## src/rtl/axi_llc_tag_lookup_ctrl_if.sv

```systemverilog
// ---------------------------------------------------------------------------
// axi_llc_tag_lookup_ctrl_if
// Purpose : bundles every non-clock/reset signal of the LLC tag lookup issue
//           stage (way masks, descriptor, tag-store request/response, result
//           stream and counters). The _i/_o suffixes are named from the
//           controller's point of view.
// Modports: slave  - the lookup controller
//           master - the environment around it (upstream, tag store, miss path)
// ---------------------------------------------------------------------------
interface axi_llc_tag_lookup_ctrl_if #(
  parameter int NumWays    = 8,
  parameter int IndexWidth = 10,
  parameter int TagWidth   = 20,
  parameter int IdWidth    = 4,
  parameter int CntWidth   = 32
);
  localparam int WayWidth = $clog2(NumWays);

  // way configuration
  logic [NumWays-1:0]    spm_lock_i;
  logic [NumWays-1:0]    flushed_i;
  // descriptor input
  logic                  desc_valid_i;
  logic                  desc_ready_o;
  logic                  desc_mode_i;
  logic [IdWidth-1:0]    desc_id_i;
  logic [IndexWidth-1:0] desc_index_i;
  logic [TagWidth-1:0]   desc_tag_i;
  logic                  desc_dirty_i;
  logic [WayWidth-1:0]   desc_way_i;
  // tag-store request
  logic                  store_valid_o;
  logic                  store_ready_i;
  logic                  store_mode_o;
  logic [NumWays-1:0]    store_indicator_o;
  logic [IndexWidth-1:0] store_index_o;
  logic [TagWidth-1:0]   store_tag_o;
  logic                  store_dirty_o;
  // tag-store response
  logic                  res_valid_i;
  logic                  res_ready_o;
  logic                  res_hit_i;
  logic                  res_evict_i;
  logic [NumWays-1:0]    res_indicator_i;
  logic [TagWidth-1:0]   res_evict_tag_i;
  // result stream
  logic                  out_valid_o;
  logic                  out_ready_i;
  logic [IdWidth-1:0]    out_id_o;
  logic                  out_mode_o;
  logic                  out_hit_o;
  logic                  out_evict_o;
  logic                  out_bypass_o;
  logic [NumWays-1:0]    out_indicator_o;
  logic [TagWidth-1:0]   out_evict_tag_o;
  // statistics
  logic                  cnt_clear_i;
  logic [CntWidth-1:0]   hit_cnt_o;
  logic [CntWidth-1:0]   miss_cnt_o;

  modport slave (
    input  spm_lock_i, flushed_i,
    input  desc_valid_i, desc_mode_i, desc_id_i, desc_index_i, desc_tag_i, desc_dirty_i, desc_way_i,
    output desc_ready_o,
    output store_valid_o, store_mode_o, store_indicator_o, store_index_o, store_tag_o, store_dirty_o,
    input  store_ready_i,
    input  res_valid_i, res_hit_i, res_evict_i, res_indicator_i, res_evict_tag_i,
    output res_ready_o,
    output out_valid_o, out_id_o, out_mode_o, out_hit_o, out_evict_o, out_bypass_o,
    output out_indicator_o, out_evict_tag_o,
    input  out_ready_i,
    input  cnt_clear_i,
    output hit_cnt_o, miss_cnt_o
  );

  modport master (
    output spm_lock_i, flushed_i,
    output desc_valid_i, desc_mode_i, desc_id_i, desc_index_i, desc_tag_i, desc_dirty_i, desc_way_i,
    input  desc_ready_o,
    input  store_valid_o, store_mode_o, store_indicator_o, store_index_o, store_tag_o, store_dirty_o,
    output store_ready_i,
    output res_valid_i, res_hit_i, res_evict_i, res_indicator_i, res_evict_tag_i,
    input  res_ready_o,
    input  out_valid_o, out_id_o, out_mode_o, out_hit_o, out_evict_o, out_bypass_o,
    input  out_indicator_o, out_evict_tag_o,
    output out_ready_i,
    output cnt_clear_i,
    input  hit_cnt_o, miss_cnt_o
  );
endinterface

```

## src/rtl/axi_llc_tag_lookup_ctrl.sv

```systemverilog
// ---------------------------------------------------------------------------
// axi_llc_tag_lookup_ctrl
// Purpose : issue stage in front of the LLC tag store. Accepts lookup/flush
//           descriptors, builds the tag-store request (masking SPM-locked and
//           flushed ways for lookups), records every accepted descriptor in an
//           in-order pending FIFO and joins the FIFO head with tag-store
//           responses into a single ordered result stream. Lookups with no
//           eligible way never reach the tag store but still hold their slot
//           in the result order. Saturating hit/miss counters track lookups.
// Ports   : clk_i - clock (rising edge)
//           rst_i - asynchronous active-high reset
//           bus   - axi_llc_tag_lookup_ctrl_if.slave (descriptor in, store
//                   request out, store response in, result out, counters)
// ---------------------------------------------------------------------------
module axi_llc_tag_lookup_ctrl #(
  parameter int NumWays    = 8,
  parameter int IndexWidth = 10,
  parameter int TagWidth   = 20,
  parameter int IdWidth    = 4,
  parameter int Depth      = 2,
  parameter int CntWidth   = 32
) (
  input logic                     clk_i,
  input logic                     rst_i,
  axi_llc_tag_lookup_ctrl_if.slave bus
);
  localparam int PtrWidth = (Depth > 1) ? $clog2(Depth) : 1;
  localparam int CntFifoW = $clog2(Depth + 1);

  // pending FIFO storage (data needs no reset, only pointers/count do)
  logic [IdWidth-1:0]  r_fifo_id     [Depth];
  logic                r_fifo_mode   [Depth];
  logic                r_fifo_bypass [Depth];
  logic [PtrWidth-1:0] r_wr_ptr;
  logic [PtrWidth-1:0] r_rd_ptr;
  logic [CntFifoW-1:0] r_count;

  // store request register
  logic                  r_store_valid;
  logic                  r_store_mode;
  logic [NumWays-1:0]    r_store_indicator;
  logic [IndexWidth-1:0] r_store_index;
  logic [TagWidth-1:0]   r_store_tag;
  logic                  r_store_dirty;

  logic [CntWidth-1:0] r_hit_cnt;
  logic [CntWidth-1:0] r_miss_cnt;

  logic [NumWays-1:0] w_lookup_mask;
  logic [NumWays-1:0] w_indicator;
  logic               w_bypass;
  logic               w_store_free;
  logic               w_desc_ready;
  logic               w_accept;
  logic               w_empty;
  logic               w_head_mode;
  logic               w_head_bypass;
  logic [IdWidth-1:0] w_head_id;
  logic               w_out_valid;
  logic               w_pop;
  logic               w_data_en;
  logic               w_cnt_evt;
  logic               w_hit_inc;
  logic               w_miss_inc;

  // ---------------------------------------------------------------- issue
  assign w_lookup_mask = ~bus.spm_lock_i & ~bus.flushed_i;
  assign w_indicator   = bus.desc_mode_i ? (NumWays'(1) << bus.desc_way_i) : w_lookup_mask;
  assign w_bypass      = ~bus.desc_mode_i & (w_lookup_mask == '0);
  assign w_store_free  = ~r_store_valid | bus.store_ready_i;

  // A full FIFO can still accept when its head leaves in the same cycle.
  assign w_desc_ready = ((r_count < CntFifoW'(Depth)) | w_pop) & (w_bypass | w_store_free);
  assign w_accept     = bus.desc_valid_i & w_desc_ready;

  always_ff @(posedge clk_i or posedge rst_i) begin
    if (rst_i) begin
      r_store_valid     <= 1'b0;
      r_store_mode      <= 1'b0;
      r_store_indicator <= '0;
      r_store_index     <= '0;
      r_store_tag       <= '0;
      r_store_dirty     <= 1'b0;
    end else if (w_accept && !w_bypass) begin
      r_store_valid     <= 1'b1;
      r_store_mode      <= bus.desc_mode_i;
      r_store_indicator <= w_indicator;
      r_store_index     <= bus.desc_index_i;
      r_store_tag       <= bus.desc_tag_i;
      r_store_dirty     <= bus.desc_dirty_i;
    end else if (bus.store_ready_i) begin
      // payload is left as is; only valid drops once the store took it
      r_store_valid <= 1'b0;
    end
  end

  // ---------------------------------------------------------- pending FIFO
  assign w_empty       = (r_count == '0);
  assign w_head_id     = r_fifo_id[r_rd_ptr];
  assign w_head_mode   = r_fifo_mode[r_rd_ptr];
  assign w_head_bypass = ~w_empty & r_fifo_bypass[r_rd_ptr];

  always_ff @(posedge clk_i) begin
    if (w_accept) begin
      r_fifo_id[r_wr_ptr]     <= bus.desc_id_i;
      r_fifo_mode[r_wr_ptr]   <= bus.desc_mode_i;
      r_fifo_bypass[r_wr_ptr] <= w_bypass;
    end
  end

  always_ff @(posedge clk_i or posedge rst_i) begin
    if (rst_i) begin
      r_wr_ptr <= '0;
      r_rd_ptr <= '0;
      r_count  <= '0;
    end else begin
      if (w_accept) begin
        r_wr_ptr <= (r_wr_ptr == PtrWidth'(Depth - 1)) ? '0 : r_wr_ptr + 1'b1;
      end
      if (w_pop) begin
        r_rd_ptr <= (r_rd_ptr == PtrWidth'(Depth - 1)) ? '0 : r_rd_ptr + 1'b1;
      end
      case ({w_accept, w_pop})
        2'b10:   r_count <= r_count + 1'b1;
        2'b01:   r_count <= r_count - 1'b1;
        default: r_count <= r_count;
      endcase
    end
  end

  // ----------------------------------------------------------- result join
  // A bypass head is answered locally; otherwise the head waits for the
  // tag-store response, which always belongs to the oldest non-bypass entry.
  assign w_out_valid = ~w_empty & (w_head_bypass | bus.res_valid_i);
  assign w_pop       = w_out_valid & bus.out_ready_i;
  assign w_data_en   = w_out_valid & ~w_head_bypass;

  // ---------------------------------------------------------------- counters
  assign w_cnt_evt  = w_pop & ~w_head_mode;
  assign w_hit_inc  = w_cnt_evt & ~w_head_bypass & bus.res_hit_i;
  assign w_miss_inc = w_cnt_evt & (w_head_bypass | ~bus.res_hit_i);

  always_ff @(posedge clk_i or posedge rst_i) begin
    if (rst_i) begin
      r_hit_cnt  <= '0;
      r_miss_cnt <= '0;
    end else if (bus.cnt_clear_i) begin
      r_hit_cnt  <= '0;
      r_miss_cnt <= '0;
    end else begin
      if (w_hit_inc && !(&r_hit_cnt)) begin
        r_hit_cnt <= r_hit_cnt + 1'b1;
      end
      if (w_miss_inc && !(&r_miss_cnt)) begin
        r_miss_cnt <= r_miss_cnt + 1'b1;
      end
    end
  end

  // ----------------------------------------------------------------- outputs
  assign bus.desc_ready_o      = w_desc_ready;
  assign bus.store_valid_o     = r_store_valid;
  assign bus.store_mode_o      = r_store_mode;
  assign bus.store_indicator_o = r_store_indicator;
  assign bus.store_index_o     = r_store_index;
  assign bus.store_tag_o       = r_store_tag;
  assign bus.store_dirty_o     = r_store_dirty;

  assign bus.res_ready_o = bus.out_ready_i & ~w_empty & ~w_head_bypass;

  // Data fields are forced to 0 whenever they carry no meaning.
  assign bus.out_valid_o     = w_out_valid;
  assign bus.out_id_o        = w_out_valid ? w_head_id : '0;
  assign bus.out_mode_o      = w_out_valid & w_head_mode;
  assign bus.out_bypass_o    = w_out_valid & w_head_bypass;
  assign bus.out_hit_o       = w_data_en & bus.res_hit_i;
  assign bus.out_evict_o     = w_data_en & bus.res_evict_i;
  assign bus.out_indicator_o = w_data_en ? bus.res_indicator_i : '0;
  assign bus.out_evict_tag_o = (w_data_en & bus.res_evict_i) ? bus.res_evict_tag_i : '0;

  assign bus.hit_cnt_o  = r_hit_cnt;
  assign bus.miss_cnt_o = r_miss_cnt;

  // A response with nothing pending cannot be matched to any descriptor.
  a_no_res_when_empty: assert property (@(posedge clk_i) disable iff (rst_i)
    !(bus.res_valid_i && w_empty));
endmodule

```

## src/flat_wrapper.sv

```systemverilog
// flat-port wrapper written by rule: the top's interface ports become plain ports
module axi_llc_tag_lookup_ctrl_flat 
#(
  parameter int NumWays    = 8,
  parameter int IndexWidth = 10,
  parameter int TagWidth   = 20,
  parameter int IdWidth    = 4,
  parameter int Depth      = 2,
  parameter int CntWidth   = 32
)
  (clk_i, rst_i, bus_spm_lock_i, bus_flushed_i, bus_desc_valid_i, bus_desc_mode_i, bus_desc_id_i, bus_desc_index_i, bus_desc_tag_i, bus_desc_dirty_i, bus_desc_way_i, bus_desc_ready_o, bus_store_valid_o, bus_store_mode_o, bus_store_indicator_o, bus_store_index_o, bus_store_tag_o, bus_store_dirty_o, bus_store_ready_i, bus_res_valid_i, bus_res_hit_i, bus_res_evict_i, bus_res_indicator_i, bus_res_evict_tag_i, bus_res_ready_o, bus_out_valid_o, bus_out_id_o, bus_out_mode_o, bus_out_hit_o, bus_out_evict_o, bus_out_bypass_o, bus_out_indicator_o, bus_out_evict_tag_o, bus_out_ready_i, bus_cnt_clear_i, bus_hit_cnt_o, bus_miss_cnt_o);
  axi_llc_tag_lookup_ctrl_if #(.NumWays(NumWays), .IndexWidth(IndexWidth), .TagWidth(TagWidth), .IdWidth(IdWidth), .CntWidth(CntWidth)) bus_i ();
  input logic clk_i;
  input logic rst_i;
  input wire logic [$bits(bus_i.spm_lock_i)-1:0] bus_spm_lock_i;
  input wire logic [$bits(bus_i.flushed_i)-1:0] bus_flushed_i;
  input wire logic [$bits(bus_i.desc_valid_i)-1:0] bus_desc_valid_i;
  input wire logic [$bits(bus_i.desc_mode_i)-1:0] bus_desc_mode_i;
  input wire logic [$bits(bus_i.desc_id_i)-1:0] bus_desc_id_i;
  input wire logic [$bits(bus_i.desc_index_i)-1:0] bus_desc_index_i;
  input wire logic [$bits(bus_i.desc_tag_i)-1:0] bus_desc_tag_i;
  input wire logic [$bits(bus_i.desc_dirty_i)-1:0] bus_desc_dirty_i;
  input wire logic [$bits(bus_i.desc_way_i)-1:0] bus_desc_way_i;
  output wire logic [$bits(bus_i.desc_ready_o)-1:0] bus_desc_ready_o;
  output wire logic [$bits(bus_i.store_valid_o)-1:0] bus_store_valid_o;
  output wire logic [$bits(bus_i.store_mode_o)-1:0] bus_store_mode_o;
  output wire logic [$bits(bus_i.store_indicator_o)-1:0] bus_store_indicator_o;
  output wire logic [$bits(bus_i.store_index_o)-1:0] bus_store_index_o;
  output wire logic [$bits(bus_i.store_tag_o)-1:0] bus_store_tag_o;
  output wire logic [$bits(bus_i.store_dirty_o)-1:0] bus_store_dirty_o;
  input wire logic [$bits(bus_i.store_ready_i)-1:0] bus_store_ready_i;
  input wire logic [$bits(bus_i.res_valid_i)-1:0] bus_res_valid_i;
  input wire logic [$bits(bus_i.res_hit_i)-1:0] bus_res_hit_i;
  input wire logic [$bits(bus_i.res_evict_i)-1:0] bus_res_evict_i;
  input wire logic [$bits(bus_i.res_indicator_i)-1:0] bus_res_indicator_i;
  input wire logic [$bits(bus_i.res_evict_tag_i)-1:0] bus_res_evict_tag_i;
  output wire logic [$bits(bus_i.res_ready_o)-1:0] bus_res_ready_o;
  output wire logic [$bits(bus_i.out_valid_o)-1:0] bus_out_valid_o;
  output wire logic [$bits(bus_i.out_id_o)-1:0] bus_out_id_o;
  output wire logic [$bits(bus_i.out_mode_o)-1:0] bus_out_mode_o;
  output wire logic [$bits(bus_i.out_hit_o)-1:0] bus_out_hit_o;
  output wire logic [$bits(bus_i.out_evict_o)-1:0] bus_out_evict_o;
  output wire logic [$bits(bus_i.out_bypass_o)-1:0] bus_out_bypass_o;
  output wire logic [$bits(bus_i.out_indicator_o)-1:0] bus_out_indicator_o;
  output wire logic [$bits(bus_i.out_evict_tag_o)-1:0] bus_out_evict_tag_o;
  input wire logic [$bits(bus_i.out_ready_i)-1:0] bus_out_ready_i;
  input wire logic [$bits(bus_i.cnt_clear_i)-1:0] bus_cnt_clear_i;
  output wire logic [$bits(bus_i.hit_cnt_o)-1:0] bus_hit_cnt_o;
  output wire logic [$bits(bus_i.miss_cnt_o)-1:0] bus_miss_cnt_o;
  assign bus_i.spm_lock_i = bus_spm_lock_i;
  assign bus_i.flushed_i = bus_flushed_i;
  assign bus_i.desc_valid_i = bus_desc_valid_i;
  assign bus_i.desc_mode_i = bus_desc_mode_i;
  assign bus_i.desc_id_i = bus_desc_id_i;
  assign bus_i.desc_index_i = bus_desc_index_i;
  assign bus_i.desc_tag_i = bus_desc_tag_i;
  assign bus_i.desc_dirty_i = bus_desc_dirty_i;
  assign bus_i.desc_way_i = bus_desc_way_i;
  assign bus_desc_ready_o = bus_i.desc_ready_o;
  assign bus_store_valid_o = bus_i.store_valid_o;
  assign bus_store_mode_o = bus_i.store_mode_o;
  assign bus_store_indicator_o = bus_i.store_indicator_o;
  assign bus_store_index_o = bus_i.store_index_o;
  assign bus_store_tag_o = bus_i.store_tag_o;
  assign bus_store_dirty_o = bus_i.store_dirty_o;
  assign bus_i.store_ready_i = bus_store_ready_i;
  assign bus_i.res_valid_i = bus_res_valid_i;
  assign bus_i.res_hit_i = bus_res_hit_i;
  assign bus_i.res_evict_i = bus_res_evict_i;
  assign bus_i.res_indicator_i = bus_res_indicator_i;
  assign bus_i.res_evict_tag_i = bus_res_evict_tag_i;
  assign bus_res_ready_o = bus_i.res_ready_o;
  assign bus_out_valid_o = bus_i.out_valid_o;
  assign bus_out_id_o = bus_i.out_id_o;
  assign bus_out_mode_o = bus_i.out_mode_o;
  assign bus_out_hit_o = bus_i.out_hit_o;
  assign bus_out_evict_o = bus_i.out_evict_o;
  assign bus_out_bypass_o = bus_i.out_bypass_o;
  assign bus_out_indicator_o = bus_i.out_indicator_o;
  assign bus_out_evict_tag_o = bus_i.out_evict_tag_o;
  assign bus_i.out_ready_i = bus_out_ready_i;
  assign bus_i.cnt_clear_i = bus_cnt_clear_i;
  assign bus_hit_cnt_o = bus_i.hit_cnt_o;
  assign bus_miss_cnt_o = bus_i.miss_cnt_o;
  axi_llc_tag_lookup_ctrl #(.NumWays(NumWays), .IndexWidth(IndexWidth), .TagWidth(TagWidth), .IdWidth(IdWidth), .Depth(Depth), .CntWidth(CntWidth)) u_core (.clk_i(clk_i), .rst_i(rst_i), .bus(bus_i));
endmodule
```

## config.mk

```make
export PLATFORM = ihp-sg13g2
export DESIGN_NAME = axi_llc_tag_lookup_ctrl_flat
export DESIGN_NICKNAME = d
export VERILOG_FILES = /design/src/rtl/axi_llc_tag_lookup_ctrl_if.sv /design/src/rtl/axi_llc_tag_lookup_ctrl.sv /design/src/flat_wrapper.sv
export SDC_FILE = /design/constraint.sdc
export NUM_CORES = 1
export LEC_CHECK = 0
export ABC_AREA = 1
export CORE_MARGIN = 20
export CORE_UTILIZATION = 40
export CTS_CLUSTER_SIZE = 8
export DETAILED_ROUTE_END_ITERATION = 16
export DONT_BUFFER_PORTS = 1
export GPL_TIMING_DRIVEN = 1
export PLACE_DENSITY = 0.56
export SLEW_MARGIN = 20
export SYNTH_ARGS = -nofsm -noshare
export SYNTH_HDL_FRONTEND = slang
export SYNTH_SLANG_ARGS = --single-unit
```

## constraint.sdc

```tcl
create_clock -name clk_i -period 6.4 [get_ports clk_i]
set_clock_uncertainty 0.15 [all_clocks]
set_input_delay 0.96 -clock clk_i [delete_from_list [all_inputs] [get_ports clk_i]]
set_output_delay 0.96 -clock clk_i [all_outputs]
set_load 0.005 [all_outputs]
```

==> qor.yml, run 1 <==
status: "complete, but fails checks"
failed_checks: "fanout limit"
clkSinkCount: 121
reg2reg_depth: 18
holdBufCountCts: 0
worst_ep_arrival_time_ns: 3.82
row_count: 44
groute.usage.overall_pct: 7.75
syn_avg_cell_area_um2: 15.5
cts_resized: 0
critPathKind: "reg2reg"
routedWlPerCell_um: 30.8
path_max_fanout: 8
grt_pass1_wl_mm: 39.1
ant_nets: 0
ys_ff_latch: 121
grt_busiest_layer: "Metal2"
pre_cts_ws_ns: 2.70
cts.htree.levels: 5
fin_nets: 922
rsz0062_at_grt: "false"
worstHoldStart: "u_core.r_fifo_id[0][3]"
dr_total_vias: 5207
totalWireLength_mm: 25.7
ff2ff_setup_slack_ns: 2.67
portBuffers: 0
die_w_um: 210
r2r_end: "u_core.bus.miss_cnt_o[21]"
netlist-cell-type-count: 27
endpoint_kind: "flip-flop"
die_area_um2: 43900
grt_overflow: 0
taps: 0
clock_path_buffers: 3
grt_pass1_vias: 5301
finalNonFillerCells: 835
drc: 0
startpoint_type: "flip-flop"
ys_warn_count: 1
vias_per_cell: 6.24
finalPower_mw: 2.67
fp.dieH_um: 210
boundaryPins: 236
nFillCells: 1656
drv_fanout: 1
synth_seq_area_share_pct: 51.5
n_antenna_cell: 0
max_cap_viol_count: 0
p_leak_nw: 1010
clk_pin_slew_worst_paths_ns: 0.02
rr_startpoint: "u_core.bus.miss_cnt_o[0]"
core-area_um2: 28200
peakVddDrop_v: 0.00283
dr.pass1.iters: 4
postCtsSetupBuffers: 0
grtUsagemetal2_pct: 18.6
worst_pin_slew_ns: 0.473
tritoncts: "done"
grtUsagemetal3_pct: 12.9
timing.critical_path.required_ns: 6.49
slew_viol_final: 0
initial_core_util_pct: 40.8
hpwlAfterDp_mm: 20.4
multi_input_area_um2: 4790
powerDensity_nw_per_um2: 202
finalCritPeriodShare_pct: 58.2
finalSetupViolCount: 0
finalCriticalPeriod_ns: 3.73
dp_cells: 779
clk-insertion-delay-late_ns: 0.37
whs_path_depth: 2
cts_buffers: 49
drive_above_1_share_pct: 8.62
syn_inst: 745
relSlewSlack_pct: 81.1
holdPathEnd: "u_core.r_fifo_id[0][3]"
grt_start_max_net_pins: 23
synth_area_um2: 11500
grtUsagemetal4_pct: 0
cts-root-buf: "buf_8"
worstHoldPathType: "reg2reg"
areaGrowthSynthToFinish_pct: 14.6
fin_ws_ns: 2.67
hold_violations: 0
ff_latch_area_um2: 5930
final.setup.tns_ns: 0
place.gp.congestion: 0.617
drt_iter0_drc: 260
antenna_found_initial: 0
fmax_mhz: 268
==> worst max path at each step <==
stage                             startpoint                         to  slack (ns)
floorplan                              rst_i    u_core.bus.hit_cnt_o[0]        3.21
global placement    u_core.bus.miss_cnt_o[0]  u_core.bus.miss_cnt_o[19]        2.85
detailed placement  u_core.bus.miss_cnt_o[0]  u_core.bus.miss_cnt_o[17]        2.70
CTS                 u_core.bus.miss_cnt_o[0]  u_core.bus.miss_cnt_o[17]        2.68
global route        u_core.bus.miss_cnt_o[0]  u_core.bus.miss_cnt_o[21]        2.17
finish              u_core.bus.miss_cnt_o[0]  u_core.bus.miss_cnt_o[21]        2.67
==> layout make-up <==
class / count / share of cell area, %
inverters: 79 / 3.26
tie cells: 12 / 0.660
flip-flops and latches: 121 / 44.9
clock buffers: 49 / 11.4
multi-input cells: 509 / 36.3
repair buffers: 58 / 3.19
clock inverters: 7 / 0.289
==> kinds of logic after synthesis <==
logic type	after synthesis	share of synthesized area (%)
buffers and inverters	114	6.86
AO/OA/AOI/OAI	68	5.44
other	1	0.0631
flip-flops	121	51.5
XOR/XNOR	9	1.13
AND/OR/NAND/NOR	397	29.5
multiplexers	35	5.52
==> worst max-delay path, cell delays in order, from the launching register on <==
cell,delay (ns)
dfrbpq_1,0.24
nand2_2,0.09
nor3_2,0.11
nand4_1,0.22
nor3_2,0.12
nand4_1,0.23
nor3_2,0.18
nand4_1,0.29
nor3_2,0.18
nand4_1,0.24
nor3_2,0.18
nand4_1,0.27
nor3_2,0.16
nand4_1,0.31
nand2_2,0.11
buf_1,0.16
buf_1,0.19
nand3_1,0.10
nand2_1,0.05
==> cells in the mapped netlist <==
| cell | number | area (um2) |
|---|---|---|
| nand2_1 | 145 | 1050 |
| dfrbpq_1 | 121 | 5930 |
| inv_1 | 79 | 430 |
| nor2_1 | 59 | 428 |
| nand3_1 | 55 | 499 |
| nor2b_1 | 38 | 345 |
| a21oi_1 | 35 | 318 |
| mux2_1 | 35 | 635 |
| o21ai_1 | 30 | 272 |
| nor3_1 | 28 | 254 |
| nand4_1 | 27 | 294 |
| buf_1 | 21 | 152 |
| nand2b_1 | 12 | 109 |
| nor3_2 | 12 | 196 |
| nand2_2 | 11 | 120 |
| buf_2 | 6 | 54.4 |
| xnor2_1 | 5 | 72.6 |
| and2_1 | 4 | 36.3 |
| buf_4 | 4 | 58.1 |
| buf_8 | 4 | 94.3 |
| xor2_1 | 4 | 58.1 |
| or2_1 | 3 | 27.2 |
| a21o_1 | 2 | 25.4 |
| nor4_1 | 2 | 21.8 |
| a22oi_1 | 1 | 10.8 |
| nand3b_1 | 1 | 12.7 |
| tiehi | 1 | 7.26 |
==> through the flow <==
stage	cell area, um2	hold WS (ns)	util [%]
2_1_floorplan	11600	0.116	-
5_1_grt	13200	0.157	46.8
3_5_place_dp	11700	0.130	41.3
6_report	13200	0.138	46.8
4_1_cts	13200	0.138	46.8
3_3_place_gp	11700	0.127	41.3
==> metal layers <==
layer | up-vias | routed length, um
Metal2 | 2429 | 13400
Metal1 | 2699 | -
Metal4 | 2 | 246
Metal3 | 77 | 12100
Metal5 | - | 3
==> cell usage in the layout (no fill, tap or decap), drive strengths merged, types with 2 or more instances in the layout <==
master / Yosys / layout
nand4: 27 / 27
or2: 3 / 3
nor3: 40 / 40
xnor2: 5 / 5
and2: 4 / 4
xor2: 4 / 4
nand2b: 12 / 12
mux2: 35 / 35
a21o: 2 / 2
nor4: 2 / 2
nor2b: 38 / 38
dfrbpq: 121 / 121
buf: 35 / 107
o21ai: 30 / 30
tiehi: 1 / 12
inv: 79 / 86
nand2: 156 / 156
nor2: 59 / 59
a21oi: 35 / 35
nand3: 55 / 55
==> flip-flops by register name, indices dropped and copies added, names as in the netlist <==
| signal | cells |
|---|---|
| u_core.r_fifo_id | 8 |
| u_core.r_count | 2 |
| u_core.bus.miss_cnt_o | 32 |
| u_core.bus.store_mode_o | 1 |
| u_core.bus.store_valid_o | 1 |
| u_core.r_fifo_mode | 2 |
| u_core.bus.store_index_o | 10 |
| u_core.r_rd_ptr | 1 |
| u_core.bus.hit_cnt_o | 32 |
| u_core.bus.store_dirty_o | 1 |
| u_core.r_wr_ptr | 1 |
| u_core.bus.store_indicator_o | 8 |
| u_core.bus.store_tag_o | 20 |
| u_core.r_fifo_bypass | 2 |
==> where the power goes <==
part,switching [mW],total (mW),internal [mW]
Clock,0.296,1.04,0.742
Sequential,0.0930,1.35,1.26
Combinational,0.144,0.276,0.132
Total,0.533,2.67,2.13
Power figures use the tool's default switching activity.
==> run 2: changes to the inputs <==
==> constraint.sdc (replaced) <==
create_clock -name clk_i -period 3.85 [get_ports clk_i]
set_clock_uncertainty 0.15 [all_clocks]
set_input_delay 0.5775 -clock clk_i [delete_from_list [all_inputs] [get_ports clk_i]]
set_output_delay 0.5775 -clock clk_i [all_outputs]
set_load 0.005 [all_outputs]
==> run 2 against run 1 <==
The run still ends with fanout limit unresolved. Setup slack lost 2.3 ns. Combinational power grew 67%. Worst hold slack worse by 0.020 ns. Clock power up 67%. Via count increased by 1.1%. Final cell count is 0.96% higher. Wire length increased by 0.38%. Sequential cell count did not move. Final area rose by 0.52%. Utilization up 0.24 points. Sequential power up 66%. Highest routed layer is now Metal4.
==> qor.yml, run 2 (synthesis gave the netlist of run 1 again) <==
nFillCells: 1659  # +0.18%
rr_startpoint: "u_core.bus.miss_cnt_o[0]"
die_area_um2: 43900  # unchanged
row_count: 44  # unchanged
drive_above_1_share_pct: 8.90  # +0.27 points
place.gp.congestion: 0.613  # -0.62%
cts.htree.levels: 5  # unchanged
relSlewSlack_pct: 79.9  # -1.3 points
timing.critical_path.required_ns: 3.95  # -2.54 ns
slew_viol_final: 0  # unchanged
drt_iter0_drc: 230  # -12%
boundaryPins: 236  # unchanged
routedWlPerCell_um: 30.6  # -0.58%
hpwlAfterDp_mm: 20.3  # about the same
taps: 0  # unchanged
worst_ep_arrival_time_ns: 3.55  # -0.27 ns
placed_cell_area_um2: 11700  # +0.20%
groute.usage.overall_pct: 7.83  # +0.088 points
peakVddDrop_v: 0.00528  # +87%
rsz0062_at_grt: "false"
whs_path_depth: 1  # -1
clk-insertion-delay-late_ns: 0.37  # about the same
final_cell_mix: "nand2_1, dfrbpq_1, inv_1"
finalSetupViolCount: 0  # unchanged
grt_pass1_vias: 5302  # +0.019%
ant_nets: 0  # unchanged
grt_overflow: 0  # unchanged
max_cap_viol_count: 0  # unchanged
core-area_um2: 28200  # unchanged
cts-root-buf: "buf_8"
status: "complete, but fails checks"
grt_start_max_net_pins: 23  # unchanged
worstHoldPathType: "in2reg"
cts_buffers: 49  # unchanged
failed_checks: "fanout limit"
initial_core_util_pct: 40.8  # unchanged
r2r_end: "u_core.bus.miss_cnt_o[17]"
ff2ff_setup_slack_ns: 0.40  # -2.28 ns
powerDensity_nw_per_um2: 335  # +66%
layout_commonest_cell: "nand2_1"
grtUsagemetal4_pct: 0  # unchanged
reg2reg_depth: 20  # +2
die_w_um: 210  # unchanged
finalCriticalPeriod_ns: 3.45  # -0.271 ns
p_leak_nw: 1010  # -0.51%
portBuffers: 0  # unchanged
drc: 0  # unchanged
grtUsagemetal2_pct: 18.8  # +0.18 points
fin_area_um2: 13300  # +0.52%
n_antenna_cell: 0  # unchanged
clkSinkCount: 121  # unchanged
fp.dieH_um: 210  # unchanged
grt_busiest_layer: "Metal2"
areaGrowthSynthToFinish_pct: 15.2
clk_pin_slew_worst_paths_ns: 0.02  # about the same
finalCritPeriodShare_pct: 89.7  # +32 points
dr.pass1.iters: 4  # unchanged
worstHoldStart: "bus_cnt_clear_i"
fmax_mhz: 289  # +7.8%
final.setup.tns_ns: 0  # unchanged
antenna_found_initial: 0  # unchanged
holdPathEnd: "u_core.bus.miss_cnt_o[31]"
vias_per_cell: 6.25  # +0.17%
clock_path_buffers: 3  # unchanged
path_max_fanout: 7  # -1
worst_pin_slew_ns: 0.505  # +0.0321 ns
totalWireLength_mm: 25.8  # +0.38%
startpoint_type: "flip-flop"
grtUsagemetal3_pct: 13.1  # +0.17 points
fin_nets: 930  # +0.87%
endpoint_kind: "flip-flop"
dr_total_vias: 5266  # +1.1%
drv_fanout: 1  # unchanged
grt_pass1_wl_mm: 39.2  # +0.15%
critPathKind: "reg2reg"
tritoncts: "done"
holdBufCountCts: 0  # unchanged
hold_violations: 0  # unchanged
==> run 2: cell count changes in the layout (fill, tap and decap cells not counted) <==
cell,before,now
buf_4,0,1
buf_2,0,2
buf_1,58,63
==> run 2: stage by stage <==
stage / hold WS (ns) / util, % / power [mW] / cells / setup slack (ns)
6_report: 0.118 / 47.1 / 4.44 / 843 / 0.395
5_1_grt: 0.105 / 47.1 / 4.62 / 843 / 0.0706
4_1_cts: 0.107 / 46.9 / 4.48 / 838 / 0.300
3_5_place_dp: 0.131 / 41.4 / 2.73 / 782 / 0.311
3_3_place_gp: 0.127 / 41.4 / 2.72 / 782 / 0.403
2_1_floorplan: 0.116 / - / 2.57 / 756 / 1.03
==> run 2: routing by layer <==
| metal | share of wire, % | wire length (um) | vias up |
|---|---|---|---|
| Metal1 | - | - | 2715 |
| Metal2 | 51 | 13300 | 2460 |
| Metal3 | 47 | 12200 | 91 |
| Metal4 | 1.4 | 350 | 0 |
| Metal5 | 0 | 0 | - |
==> run 2: where the power goes <==
| part | internal [mW] | switching (mW) | total, mW |
|---|---|---|---|
| clock network | 1.23 | 0.500 | 1.74 |
| logic | 0.220 | 0.241 | 0.461 |
| registers | 2.09 | 0.152 | 2.24 |
==> run 2: how the worst max path moves through the flow <==
stage                     depth (start not counted)                      from                   endpoint  slack [ns]
after floorplan                                  18  u_core.bus.miss_cnt_o[0]  u_core.bus.miss_cnt_o[26]        1.03
after global placement                           17  u_core.bus.miss_cnt_o[0]  u_core.bus.miss_cnt_o[18]        0.40
after detailed placement                         18  u_core.bus.miss_cnt_o[0]  u_core.bus.miss_cnt_o[17]        0.31
after CTS                                        18  u_core.bus.miss_cnt_o[0]  u_core.bus.miss_cnt_o[17]        0.30
after global routing                             20  u_core.bus.miss_cnt_o[0]   u_core.bus.miss_cnt_o[5]        0.07
final                                            20  u_core.bus.miss_cnt_o[0]  u_core.bus.miss_cnt_o[17]        0.40
==> run 2: critical path: stages, from the launching register on <==
cell and delay [ns]:
dfrbpq_1 0.24, nand2_2 0.10, nor3_2 0.13, nand4_1 0.21
nor3_2 0.13, nand4_1 0.13, buf_2 0.12, nor3_2 0.15
nand4_1 0.16, buf_4 0.12, nor3_2 0.11, nand4_1 0.23
nor3_2 0.19, nand4_1 0.28, nor3_2 0.16, nand4_1 0.20
buf_1 0.17, buf_1 0.15, and2_1 0.12, nand2_1 0.04
nand2_1 0.05
==> run 2: cell type report <==
type / instances / area (um2) / share of cell area (%)
tie cells: 12 / 87.1 / 0.657
flip-flops and latches: 121 / 5930 / 44.7
inverters: 79 / 430 / 3.24
multi-input cells: 509 / 4790 / 36.1
clock buffers: 49 / 1500 / 11.3
clock inverters: 7 / 38.1 / 0.287
repair buffers: 66 / 490 / 3.69
==> run 2: timing repair <==
item	in CTS	in global routing
setup endpoints to repair	0	28
setup buffers	0	5
resized for setup	0	0
==> run 3: changes to the inputs <==
--- a/config.mk
+++ b/config.mk
@@ -13,6 +13,7 @@
 export DONT_BUFFER_PORTS = 1
 export GPL_TIMING_DRIVEN = 1
 export PLACE_DENSITY = 0.56
+export REMOVE_ABC_BUFFERS = 1
 export SLEW_MARGIN = 20
 export SYNTH_ARGS = -nofsm -noshare
 export SYNTH_HDL_FRONTEND = slang
==> run 3 against run 2 <==
The flow still finishes with violations (fanout limit). Maximum frequency shrank 0.16%. Final cell count is 0.59% lower. Register-to-register slack is essentially flat. Combinational power rose by 2%. Die area did not move. Critical path type unchanged. Largest cell class unchanged.
==> qor.yml, run 3 (synthesis gave the netlist of run 1 again) <==
status: "complete, but fails checks"
failed_checks: "fanout limit"
max_cap_viol_count: 0  # unchanged
antenna_found_initial: 0  # unchanged
clk_pin_slew_worst_paths_ns: 0.02  # about the same
relSlewSlack_pct: 86.0  # +6.2 points
critPathKind: "reg2reg"
drive_above_1_share_pct: 8.83  # -0.066 points
tritoncts: "done"
clock_path_buffers: 3  # unchanged
p_switching_mw: 0.895  # +0.15%
grt_pass1_wl_mm: 39.9  # +1.9%
powerDensity_nw_per_um2: 336  # +0.36%
routedWlPerCell_um: 31.3  # +2.2%
whs_ns: 0.119  # +0.000663 ns
final_cell_mix: "nand2_1, dfrbpq_1, inv_1"
fin_nets: 925  # -0.54%
finalSetupViolCount: 0  # unchanged
worst_pin_slew_ns: 0.351  # -0.154 ns
groute.usage.overall_pct: 7.99  # +0.15 points
grt_start_max_net_pins: 23  # unchanged
taps: 0  # unchanged
pre_cts_ws_ns: 0.264  # -0.0463 ns
n_antenna_cell: 0  # unchanged
areaGrowthSynthToFinish_pct: 14.8
boundaryPins: 236  # unchanged
layout_commonest_cell: "nand2_1"
clk-insertion-delay-late_ns: 0.38  # about the same
rsz0062_at_grt: "false"
row_count: 44  # unchanged
cts_buffers: 49  # unchanged
path_max_fanout: 8  # +1
cp_slowest_cell: "nand4_1"
postCtsSetupBuffers: 0  # unchanged
worstHoldStart: "bus_cnt_clear_i"
rr_startpoint: "u_core.bus.hit_cnt_o[0]"
finalPower_mw: 4.44  # about the same
initial_core_util_pct: 40.8  # unchanged
worst_ep_arrival_time_ns: 3.55  # about the same
drv_fanout: 1  # unchanged
grt_pass1_vias: 5379  # +1.5%
dr_total_vias: 5233  # -0.63%
fp.dieH_um: 210  # unchanged
ant_nets: 0  # unchanged
endpoint_kind: "flip-flop"
portBuffers: 0  # unchanged
cp_slowest_stage_delay_ns: 0.24  # -0.04 ns
holdBufCountCts: 0  # unchanged
startpoint_type: "flip-flop"
intPower_mw: 3.55  # about the same
clkSinkCount: 121  # unchanged
finalCritPeriodShare_pct: 89.9  # +0.14 points
p_clk_share_pct: 38.9  # -0.2 points
slew_viol_final: 0  # unchanged
hpwlAfterDp_mm: 20.7  # +1.6%
die_w_um: 210  # unchanged
place.gp.congestion: 0.694  # +13%
cts-root-buf: "buf_8"
vias_per_cell: 6.24  # about the same
fin_ws_ns: 0.390  # -0.00538 ns
startpoint: "u_core.bus.hit_cnt_o[0]"
crit_chain: "nand2_1 -> nor3_2 -> nand4_1 -> nor3_2 -> nand4_1 -> nor3_2 -> nand4_1 -> nor3_2 -> nand4_1 -> nor3_2 -> nand4_1 -> nor3_2 -> nand4_1 -> nand2_2 -> nand2_2 -> buf_1 -> nand2_1 -> nand2_1"
cts_resized: 0  # unchanged
comb_power_share_pct: 10.5  # about the same
seq_power_share_pct: 50.5  # about the same
p_leak_nw: 1000  # -0.19%
drt_iter0_drc: 224  # -2.6%
peakVddDrop_v: 0.00633  # +20%
die_area_um2: 43900  # unchanged
cts.htree.levels: 5  # unchanged
timing.critical_path.required_ns: 3.94  # about the same
drc: 0  # unchanged
fmax_mhz: 289  # -0.16%
hold_violations: 0  # unchanged
finalCriticalPeriod_ns: 3.46  # +0.00538 ns
worstHoldPathType: "in2reg"
grt_overflow: 0  # unchanged
totalWireLength_mm: 26.2  # +1.6%
final.setup.tns_ns: 0  # unchanged
core-area_um2: 28200  # unchanged
swShare_pct: 20.1  # +0.025 points
dr.pass1.iters: 4  # unchanged
## run 3: changes by cell type in the layout (fill, tap and decap cells not counted)
cell	delta
buf_1	-4
buf_4	-1
## run 3: path summary, 6_finish.rpt
path,end,slack (ns),cells after the start
max in group asynchronous,u_core.bus.hit_cnt_o[6],2.46,4
min in group asynchronous,u_core.bus.store_index_o[8],0.33,1
max reg2reg,u_core.bus.hit_cnt_o[10],0.39,18
max,u_core.bus.hit_cnt_o[10],0.39,18
min reg2reg,u_core.r_fifo_bypass[0],0.14,2
min,u_core.bus.hit_cnt_o[31],0.12,1
## run 3: per-stage QoR
step / cells / instance area (um2) / utilization (%)
2_1_floorplan: 721 / 11200 / -
3_3_place_gp: 779 / 11700 / 41.4
3_5_place_dp: 779 / 11700 / 41.4
4_1_cts: 835 / 13200 / 46.8
5_1_grt: 838 / 13200 / 46.9
6_report: 838 / 13200 / 46.9
## run 3: cell type report
type | count | area [um2]
Fill cell | 1661 | 15000
Sequential cell | 121 | 5930
Multi-Input combinational cell | 509 | 4790
Clock buffer | 49 | 1500
Timing Repair Buffer | 61 | 446
Inverter | 79 | 430
Tie cell | 12 | 87.1
Clock inverter | 7 | 38.1
## run 3: per-layer routing
| metal | part of all wire [%] | global-route usage, % | wire length [um] |
|---|---|---|---|
| Metal2 | 50 | 18.9 | 13200 |
| Metal3 | 48 | 13.6 | 12500 |
| Metal5 | 0.019 | 0 | 5 |
| Metal4 | 1.9 | 0.0402 | 493 |
## run 3: worst max-delay path: cells and delay by family (launching register included)
family / cells / cell delay (ns)
buffers and inverters: 1 / 0.16
flip-flops: 1 / 0.22
AND/OR/NAND/NOR: 17 / 2.78
## run 3: power groups by stage
stage,clock (mW),combinational (mW),sequential (mW)
finish,1.73,0.468,2.24
global route,1.83,0.525,2.28
CTS,1.75,0.473,2.25
detailed placement,0,0.476,2.26
global placement,0,0.459,2.26
floorplan,0,0.366,2.20
